## config.mk

```make
export PLATFORM = ihp-sg13g2
export DESIGN_NAME = msdf_otf_converter
export DESIGN_NICKNAME = d
export VERILOG_FILES = /design/src/rtl/msdf_otf_converter.sv
export SDC_FILE = /design/constraint.sdc
export NUM_CORES = 1
export LEC_CHECK = 0
export ABC_AREA = 1
export BUFFER_PORTS_ARGS = -buffer_cell sg13g2_buf_2
export CORE_MARGIN = 20
export CORE_UTILIZATION = 50
export DETAILED_ROUTE_END_ITERATION = 7
export GPL_TIMING_DRIVEN = 0
export PLACE_DENSITY = 0.72
export SYNTH_ARGS = -nofsm -noshare
export SYNTH_HDL_FRONTEND = slang
export SYNTH_SLANG_ARGS = --single-unit
```

## constraint.sdc

```tcl
create_clock -name clk -period 1.4 [get_ports clk]
set_clock_uncertainty 0.05 [all_clocks]
set_input_delay 0.07 -clock clk [delete_from_list [all_inputs] [get_ports clk]]
set_output_delay 0.07 -clock clk [all_outputs]
set_load 0.05 [all_outputs]
```

## src/rtl/msdf_otf_converter.sv

```systemverilog
`default_nettype none
// ============================================================================
// Module   : msdf_otf_converter
// Brief    : Sink of the MSDF signed-digit result stream. It converts one
//            N-digit borrow-save word into an (N+1)-bit two's-complement
//            integer as the digits arrive, using the Q/QM on-the-fly
//            registers, so no final carry-propagate add is needed.
//            A start pulse frames each word and a one-cycle done pulse marks
//            its completion.
// Options  : `define MSDF_DIGIT_ERR_EN to enable the sticky illegal-digit flag
//            (p=1,n=1). When the macro is undefined, digit_err is tied to 0.
// Revision : 1.0 - initial release
// ============================================================================
module msdf_otf_converter #(
    parameter int N = 9
) (
    input  logic         clk,
    input  logic         rst,
    input  logic         start,
    input  logic         digit_valid,
    input  logic         digit_p,
    input  logic         digit_n,
    output logic         busy,
    output logic         done,
    output logic [N:0]   result,
    output logic         digit_err
);

    localparam int             CW         = $clog2(N + 1);
    localparam logic [CW-1:0]  c_last_cnt = CW'(N - 1);
    localparam logic [CW-1:0]  c_cnt_one  = CW'(1);
    localparam logic [N:0]     c_one      = (N+1)'(1);
    localparam logic [N:0]     c_minus1   = '1;

    typedef enum logic [1:0] {
        IDLE   = 2'd0,
        ACTIVE = 2'd1,
        DONE   = 2'd2
    } state_t;

    state_t          r_state;
    state_t          w_state_next;
    logic [CW-1:0]   r_count;
    logic [N:0]      r_q;
    logic [N:0]      r_qm;
    logic [N:0]      r_result;
    logic [N:0]      w_q_next;
    logic [N:0]      w_qm_next;
    logic            w_plus;
    logic            w_minus;
    logic            w_accept;
    logic            w_last;

    // Rail decode: p=n (either 0,0 or 1,1) is a zero digit.
    assign w_plus   = digit_p & ~digit_n;
    assign w_minus  = ~digit_p & digit_n;

    // A digit is absorbed only while framing a word; a coincident start
    // takes priority and discards the digit.
    assign w_accept = (r_state == ACTIVE) & digit_valid & ~start;
    assign w_last   = w_accept & (r_count == c_last_cnt);

    assign busy     = (r_state == ACTIVE);
    assign done     = (r_state == DONE);
    assign result   = r_result;

    // On-the-fly conversion step; QM = Q - 1 is preserved by every branch.
    always_comb begin
        w_q_next  = r_q << 1;
        w_qm_next = (r_qm << 1) | c_one;
        if (w_plus) begin
            w_q_next  = (r_q << 1) | c_one;
            w_qm_next = r_q << 1;
        end else if (w_minus) begin
            w_q_next  = (r_qm << 1) | c_one;
            w_qm_next = r_qm << 1;
        end
    end

    // Next-state logic: start always (re)enters ACTIVE, DONE lasts one cycle.
    always_comb begin
        w_state_next = r_state;
        case (r_state)
            IDLE: begin
                if (start) begin
                    w_state_next = ACTIVE;
                end
            end
            ACTIVE: begin
                if (start) begin
                    w_state_next = ACTIVE;
                end else if (w_last) begin
                    w_state_next = DONE;
                end
            end
            DONE: begin
                if (start) begin
                    w_state_next = ACTIVE;
                end else begin
                    w_state_next = IDLE;
                end
            end
            default: begin
                w_state_next = IDLE;
            end
        endcase
    end

    // State register.
    always_ff @(posedge clk) begin
        if (rst) begin
            r_state <= IDLE;
        end else begin
            r_state <= w_state_next;
        end
    end

    // Conversion registers, digit counter and completed-word result.
    always_ff @(posedge clk) begin
        if (rst) begin
            r_q      <= '0;
            r_qm     <= c_minus1;
            r_count  <= '0;
            r_result <= '0;
        end else if (start) begin
            r_q      <= '0;
            r_qm     <= c_minus1;
            r_count  <= '0;
        end else if (w_accept) begin
            r_q      <= w_q_next;
            r_qm     <= w_qm_next;
            r_count  <= r_count + c_cnt_one;
            if (w_last) begin
                r_result <= w_q_next;
            end
        end
    end

`ifdef MSDF_DIGIT_ERR_EN
    logic r_digit_err;

    // Sticky flag for an accepted digit with both rails high.
    always_ff @(posedge clk) begin
        if (rst) begin
            r_digit_err <= 1'b0;
        end else if (start) begin
            r_digit_err <= 1'b0;
        end else if (w_accept & digit_p & digit_n) begin
            r_digit_err <= 1'b1;
        end
    end

    assign digit_err = r_digit_err;
`else
    assign digit_err = 1'b0;
`endif

endmodule
`default_nettype wire

```

==> impl_metrics.json, run 1 <==
{
  "synth_cell_types": 20,
  "status": "finished clean",
  "clock_path_buffers": 2,
  "power.density_nw_per_um2": 493,
  "slew_violations": 0,
  "finalSetupViolations": 0,
  "rows": 20,
  "r2r_cells": 10,
  "start_util": 0.524,
  "yosysSeqAreaShare": 0.534,
  "avgSynthCellArea_um2": 14.4,
  "cts.sinks": 34,
  "path_clk_slew_ns": 0.04,
  "hold_violations": 0,
  "grtUsageTotal": 0.0556,
  "die_y_um": 119,
  "worst_pin_slew_ns": 0.202,
  "crit_path_cell_trace": "nor2_1, inv_1, nor2_1, nand2_2, inv_4, buf_2, buf_8, buf_1, nor2_1, nor2_1",
  "io_buffers": 17,
  "cts_setup_buffers": 0,
  "dp_cells": 277,
  "numCtsBuffers": 9,
  "holdCritStartpoint": "digit_valid",
  "rrSetupSlack_ns": 0.17,
  "clk_latency_ns": 0.22,
  "hpwl_um": 3930,
  "cp-start-kind": "flop",
  "reg2reg_to": "result[6]$_SDFFE_PP0P_",
  "rsz0062_at_grt": "no",
  "antenna_found_initial": 0,
  "area_delta_synth_final_pct": 21.5,
  "wirelength_um": 5140,
  "yosysWarnings": 1,
  "min_period_ns": 1.23,
  "holdPathEnd": "r_state[1]$_SDFFE_PP0P_",
  "register_area_um2": 1670,
  "layout_worst_path_cycle_share": 0.880,
  "ir_drop_mv": 3.28,
  "synth_area_um2": 3120,
  "ant_nets": 0,
  "whs_path_depth": 5,
  "num_antenna_cells": 0,
  "fp.coreArea_um2": 5950,
  "grt_pass1_vias": 1546,
  "cp_data_arrival_time_ns": 1.28,
  "grt_max_degree": 9,
  "viasPerCell": 4.99,
  "grt_pass1_wl_um": 8660,
  "layout_commonest_cell": "nand2_1",
  "wire_per_inst_um": 17.5,
  "slowest_stage": "dfrbpq_1",
  "fmax_mhz": 812,
  "overflow": 0,
  "hp-class": "in2reg",
  "path_max_fanout": 8,
  "taps": 0,
  "multi_input_area_um2": 1220,
  "cpMostUsedCell": "nor2_1",
  "nFillCells": 322,
  "fin_tns_setup_ns": 0,
  "cts-htree-levels": 3,
  "dieWidth_um": 119,
  "die_area_um2": 14200,
  "place_congestion": 0.470,
  "routed-via-count": 1468,
  "dr.pass1.iters": 4,
  "maxCapViolCount": 0,
  "io_pins": 19,
  "syn_inst": 216,
  "worstReg2RegStart": "r_count[0]$_SDFFE_PP0P_",
  "cp_slowest_stage_delay_ns": 0.21,
  "drv_fanout": 0,
  "cts_root_buf": "buf_4",
  "final_cell_mix": "47 x nand2_1, 34 x nor2_1, 34 x dfrbpq_1, 34 x tiehi, 29 x a21oi_1",
  "worstSetupPathType": "reg2reg",
  "stdcell_count": 294,
  "drive_gt1_frac": 0.136,
  "slew-limit-headroom": 0.919,
  "ys.flop_type": "dfrbpq_1",
  "critPathCaptureType": "flop",
  "leakage_uw": 0.149,
  "drc": 0,
  "tritoncts": "done",
  "final_nets": 296,
  "first_iter_violations": 52,
  "synth-seq-cells": 34,
  "worstPathRequired_ns": 1.45
}
==> cell usage after synthesis (2+ instances only) <==
cell type / instances / area (µm²)
inv_1: 19 / 103
o21ai_1: 26 / 236
nor3_1: 4 / 36.3
nand2b_1: 2 / 18.1
nor2_2: 2 / 21.8
dfrbpq_1: 34 / 1670
nand2_1: 47 / 341
nor2_1: 34 / 247
buf_2: 6 / 54.4
a21oi_1: 29 / 263
nor2b_1: 2 / 18.1
buf_1: 3 / 21.8
==> how the worst max path moves through the flow <==
| stage | start | end | slack (ns) | cells after the start |
|---|---|---|---|---|
| finish | r_count[0]$_SDFFE_PP0P_ | result[6]$_SDFFE_PP0P_ | 0.17 | 10 |
| CTS | r_count[0]$_SDFFE_PP0P_ | result[6]$_SDFFE_PP0P_ | 0.08 | 10 |
| global placement | r_count[2]$_SDFFE_PP0P_ | result[9]$_SDFFE_PP0P_ | 0.43 | 8 |
| floorplan | r_state[1]$_SDFFE_PP0P_ | result[0]$_SDFFE_PP0P_ | 0.53 | 8 |
| detailed placement | r_count[0]$_SDFFE_PP0P_ | result[6]$_SDFFE_PP0P_ | 0.09 | 10 |
| global route | r_count[0]$_SDFFE_PP0P_ | result[3]$_SDFFE_PP0P_ | 0.02 | 10 |
==> where the power goes <==
group | internal [µW] | switching (µW)
logic | 29.1 | 65.2
clock network | 248 | 235
registers | 1290 | 4.26
total | 1570 | 305
==> timing repair <==
item | CTS | global route
endpoints found under the hold margin | 3 | 0
hold buffers | 2 | 0
setup endpoints to repair | 0 | 8
resized for setup | 0 | 1
==> cells by family (layout without fill, tap and decap cells) <==
logic type	count (synthesis)	in the layout	synth area share
compound gates	55	55	0.160
simple gates	94	94	0.230
other cells	2	35	0.00465
buf+inv	31	76	0.0710
flops	34	34	0.534
==> area by class of cell <==
cell class,instances,area share
clock buffer,9,0.0345
buffer,10,0.0263
clock inverter,6,0.00862
tie,35,0.0670
multi-input combinational,149,0.321
timing repair buffer,30,0.0708
sequential,34,0.439
inverter,21,0.0321
==> sequential cells by signal (all words and copies together), names as in the netlist <==
register	cells
result	10
r_state	2
r_q	9
r_count	4
r_qm	9
==> per-layer routing <==
| layer | track usage | wire [µm] | up-vias | part of all wire |
|---|---|---|---|---|
| Metal5 | 0 | 0 | - | 0 |
| Metal4 | 0 | 91 | 0 | 0.018 |
| Metal3 | 0.0798 | 2080 | 18 | 0.40 |
| Metal2 | 0.153 | 2970 | 620 | 0.58 |
| Metal1 | - | - | 830 | - |
==> critical path, delay by kind of cell, from the launching register on <==
kind | cells | cell delay [ns]
DFF | 1 | 0.21
buffers and inverters | 5 | 0.43
and+or+nand+nor | 5 | 0.41
==> metrics by stage <==
step / instance area, µm² / hold WS [ns] / utilization / setup slack, ns / total power [µW]
detailed placement: 3590 / 0.180 / 0.604 / 0.0899 / 1400
finish: 3790 / 0.0934 / 0.637 / 0.169 / 1870
floorplan: 3360 / 0.0727 / - / 0.529 / 1370
global placement: 3510 / 0.180 / 0.590 / 0.433 / 1390
CTS: 3790 / 0.0908 / 0.637 / 0.0780 / 1890
global route: 3790 / 0.108 / 0.637 / 0.0195 / 1940
Power figures use the tool's default switching activity.
==> run 2, diff against run 1 <==
Clock period 1.4 ns to 1.28 ns, I/O delays scaled along.
==> impl_metrics.json, run 2 (synthesized netlist as in run 1, its figures left out) <==
{
  "status": "finished clean",
  "p_clk_frac": 0.258,
  "hp-class": "in2reg",
  "reg2reg_to": "r_state[0]$_SDFFE_PP0P_",
  "rows": 20,
  "drive_gt1_frac": 0.142,
  "dieWidth_um": 119,
  "worstReg2RegStart": "r_state[1]$_SDFFE_PP0P_",
  "worstPathRequired_ns": 1.34,
  "min_period_ns": 1.16,
  "startpoint": "r_state[1]$_SDFFE_PP0P_",
  "worstSetupPathType": "reg2reg",
  "ant_nets": 0,
  "taps": 0,
  "finalPower_uw": 2050,
  "power.density_nw_per_um2": 538,
  "worst_pin_slew_ns": 0.203,
  "grtUsageTotal": 0.0557,
  "drv_fanout": 0,
  "io_buffers": 17,
  "clk_latency_ns": 0.22,
  "cp-start-kind": "flop",
  "numCtsBuffers": 9,
  "hold_violations": 0,
  "cts-htree-levels": 3,
  "leakage_uw": 0.149,
  "r2r_cells": 7,
  "critPathCaptureType": "flop",
  "first_iter_violations": 49,
  "maxCapViolCount": 0,
  "grt_pass1_wl_um": 8670,
  "rsz0062_at_grt": "no",
  "start_util": 0.524,
  "layout_worst_path_cycle_share": 0.903,
  "grt_pass1_vias": 1545,
  "fp.coreArea_um2": 5950,
  "place_congestion": 0.470,
  "multi_input_area_um2": 1220,
  "power_frac_seq": 0.691,
  "hpwl_um": 3930,
  "antenna_found_initial": 0,
  "clock_path_buffers": 2,
  "dr.pass1.iters": 4,
  "viasPerCell": 4.97,
  "cp_data_arrival_time_ns": 1.21,
  "drc": 0,
  "ir_drop_mv": 7.09,
  "path_max_fanout": 3,
  "path_clk_slew_ns": 0.04,
  "area_delta_synth_final_pct": 21.9,
  "routed-via-count": 1465,
  "final_cell_mix": "47 x nand2_1, 34 x nor2_1, 34 x tiehi",
  "rrSetupSlack_ns": 0.12,
  "pwr-share-comb": 0.050,
  "wirelength_um": 5160,
  "p_sw_frac": 0.163,
  "nFillCells": 322,
  "io_pins": 19,
  "finalSetupViolations": 0,
  "fin_worst_hold_slack_ns": 0.117,
  "num_antenna_cells": 0,
  "register_area_um2": 1670,
  "cts.sinks": 34,
  "final_nets": 297,
  "cts_root_buf": "buf_4",
  "die_area_um2": 14200,
  "wire_per_inst_um": 17.5,
  "slew-limit-headroom": 0.919,
  "switchingPower_uw": 333,
  "setup_slack_ns": 0.124,
  "largest_reg_flops": 10,
  "dp_slack_ns": -0.0301,
  "overflow": 0,
  "grt_max_degree": 9,
  "tritoncts": "done",
  "fmax_mhz": 865,
  "slew_violations": 0,
  "die_y_um": 119,
  "endpoint": "r_state[0]$_SDFFE_PP0P_",
  "layout_commonest_cell": "nand2_1",
  "p_int_uw": 1710
}
-- run 2: cell types whose count changed in the layout (fill, tap and decap cells not counted), sizes merged --
| cell | delta |
|---|---|
| buf | +1 |
-- run 2: layer usage --
metal | up-vias | wire length, µm | global-route usage
Metal5 | - | 6 | 0
Metal4 | 2 | 199 | 0
Metal3 | 29 | 2090 | 0.0798
Metal2 | 603 | 2870 | 0.153
Metal1 | 831 | - | -
-- run 2: worst min path at each step --
stage | end | startpoint | slack (ns) | depth (start not counted)
final | r_qm[0]$_SDFFE_PP1P_ | start | 0.12 | 4
after global routing | r_qm[0]$_SDFFE_PP1P_ | start | 0.12 | 4
after CTS | r_state[1]$_SDFFE_PP0P_ | digit_valid | 0.08 | 5
after detailed placement | r_state[0]$_SDFFE_PP0P_ | rst | 0.17 | 2
after global placement | r_state[0]$_SDFFE_PP0P_ | rst | 0.17 | 2
after floorplan | r_state[0]$_SDFFE_PP0P_ | rst | 0.07 | 1
-- run 2: cell type report --
class | instances | area share
Sequential cell | 34 | 0.439
Clock buffer | 9 | 0.0344
Multi-Input combinational cell | 149 | 0.320
Tie cell | 35 | 0.0668
Timing Repair Buffer | 31 | 0.0730
Clock inverter | 6 | 0.00859
Inverter | 21 | 0.0320
Buffer | 10 | 0.0263
-- run 2: timing repair --
action,4_1_cts,5_1_grt
gates resized for setup,1,2
hold buffers,2,0
endpoints found under the setup margin,8,9
gates cloned,0,0
setup buffers,0,1
endpoints found under the hold margin,3,0
pin swaps,0,1
-- run 2: power groups by stage --
| stage | Sequential [µW] | Clock [µW] | Combinational, µW |
|---|---|---|---|
| after floorplan | 1430 | 0 | 67.6 |
| after global placement | 1430 | 0 | 91.8 |
| after detailed placement | 1430 | 0 | 96.8 |
| after CTS | 1410 | 548 | 101 |
| after global routing | 1410 | 594 | 115 |
| final | 1410 | 528 | 103 |
-- run 2: per-stage QoR --
step	utilization	instances	TNS, ns	cell area (µm²)
5_1_grt	0.639	295	0	3800
3_5_place_dp	0.604	277	-0.0701	3590
3_3_place_gp	0.590	266	0	3510
2_1_floorplan	-	249	0	3360
6_report	0.639	295	0	3800
4_1_cts	0.637	294	0	3790
-- run 2: worst max-delay path: stages (launching register included) --
cell	delay [ns]
dfrbpq_1	0.20
inv_2	0.04
nand2_1	0.07
nor2_2	0.10
nand2_2	0.10
nand2_1	0.05
a21oi_1	0.05
dlygate4sd3_1	0.38
==> run 3, diff against run 2 <==
--- a/config.mk
+++ b/config.mk
@@ -11,2 +11,3 @@
 export CORE_UTILIZATION = 50
+export CTS_CLUSTER_DIAMETER = 100
 export DETAILED_ROUTE_END_ITERATION = 7
==> constraint.sdc (replaced) <==
create_clock -name clk -period 1.28 [get_ports clk]
set_clock_uncertainty 0.05 [all_clocks]
set_input_delay 0.192 -clock clk [delete_from_list [all_inputs] [get_ports clk]]
set_output_delay 0.192 -clock clk [all_outputs]
set_load 0.05 [all_outputs]
==> impl_metrics.json, run 3 (synthesized netlist as in run 1, its figures left out) <==
{
  "status": "finished clean",
  "worstSetupPathType": "reg2reg",
  "clock_path_buffers": 2,
  "finalPower_uw": 2040,
  "hold_violations": 0,
  "maxCapViolCount": 0,
  "cp_data_arrival_time_ns": 1.19,
  "num_antenna_cells": 0,
  "path_max_fanout": 8,
  "die_area_um2": 14200,
  "hpwl_um": 3930,
  "overflow": 0,
  "largest_reg_flops": 10,
  "fmax_mhz": 873,
  "ant_nets": 0,
  "slew-limit-headroom": 0.919,
  "hp-class": "in2reg",
  "drc": 0,
  "setup_slack_ns": 0.135,
  "cts.sinks": 34,
  "power.density_nw_per_um2": 540,
  "layout_worst_path_cycle_share": 0.895,
  "routed-via-count": 1465,
  "tritoncts": "done",
  "grtUsageTotal": 0.0551,
  "numCtsBuffers": 9,
  "grt_max_degree": 9,
  "wire_per_inst_um": 17.4,
  "register_area_um2": 1670,
  "final_cell_mix": "47 x nand2_1, 34 x nor2_1, 34 x dfrbpq_1, 34 x tiehi, 29 x a21oi_1",
  "viasPerCell": 4.98,
  "clk_latency_ns": 0.22,
  "die_y_um": 119,
  "fp.coreArea_um2": 5950,
  "multi_input_area_um2": 1220,
  "dieWidth_um": 119,
  "cts-htree-levels": 3,
  "path_clk_slew_ns": 0.04,
  "dr.pass1.iters": 4,
  "layout_commonest_cell": "nand2_1",
  "grt_pass1_wl_um": 8580,
  "antenna_found_initial": 0,
  "io_pins": 19,
  "design_area_um2": 3770,
  "io_buffers": 17,
  "worst_pin_slew_ns": 0.202,
  "dpl-instance-area_um2": 3590,
  "fin_worst_hold_slack_ns": 0.0691,
  "finalSetupViolations": 0,
  "first_iter_violations": 45,
  "slew_violations": 0,
  "grt_pass1_vias": 1543,
  "dp_slack_ns": -0.0889,
  "cp-start-kind": "flop",
  "place_congestion": 0.470,
  "final_nets": 296,
  "area_delta_synth_final_pct": 21.0,
  "leakage_uw": 0.149,
  "critPathCaptureType": "flop",
  "wirelength_um": 5100,
  "worstPathRequired_ns": 1.33,
  "min_period_ns": 1.15,
  "nFillCells": 327,
  "taps": 0,
  "drv_fanout": 0,
  "drive_gt1_frac": 0.139,
  "rows": 20,
  "ctsHoldBuffers": 0,
  "start_util": 0.524,
  "ir_drop_mv": 7.09,
  "cts_root_buf": "buf_4"
}
run 3: layout make-up:
cell class	count	share of cell area
Sequential cell	34	0.441
Multi-Input combinational cell	149	0.323
Tie cell	35	0.0673
Timing Repair Buffer	30	0.0668
Clock buffer	9	0.0346
Inverter	21	0.0322
Buffer	10	0.0264
Clock inverter	6	0.00865
run 3: critical path, cell delays in order (launching register included):
cell and delay (ns):
dfrbpq_1 0.20, inv_2 0.04, nand2_1 0.07, nor2_2 0.09
nand2_2 0.10, inv_4 0.03, buf_2 0.11, buf_8 0.09
buf_2 0.11, nor2_1 0.05, nor2_1 0.07
run 3: layer usage:
metal | vias to the layer above | GRT usage | wire length, µm
Metal1 | 829 | - | -
Metal2 | 616 | 0.150 | 2900
Metal3 | 20 | 0.0795 | 2080
Metal4 | 0 | 0 | 120
Metal5 | - | 0 | 0
run 3: power breakdown:
part / internal [µW] / total (µW) / switching (µW)
sequential: 1410 / 1410 / 4.68
clock: 271 / 524 / 253
combinational: 28.2 / 99.0 / 70.8
run 3: path summary, 6_finish.rpt:
kind	to	cells past startpoint	slack, ns	start
worst max-delay path	result[6]$_SDFFE_PP0P_	10	0.13	r_state[1]$_SDFFE_PP0P_
worst min-delay path	r_state[0]$_SDFFE_PP0P_	2	0.07	rst
worst max register to register	result[6]$_SDFFE_PP0P_	10	0.13	r_state[1]$_SDFFE_PP0P_
worst min register to register	r_count[2]$_SDFFE_PP0P_	2	0.25	r_count[2]$_SDFFE_PP0P_
run 3: stage by stage:
stage / TNS, ns / utilization / cells
6_report: 0 / 0.634 / 294
5_1_grt: -0.000560 / 0.634 / 294
4_1_cts: 0 / 0.631 / 292
3_5_place_dp: -0.526 / 0.604 / 277
3_3_place_gp: 0 / 0.590 / 266
2_1_floorplan: 0 / - / 249
run 3: repair_timing:
action | 4_1_cts | 5_1_grt
hold endpoints to repair | 0 | 0
setup buffers | 0 | 2
setup endpoints to repair | 8 | 8
pin swaps | 0 | 1
resized for setup | 1 | 1
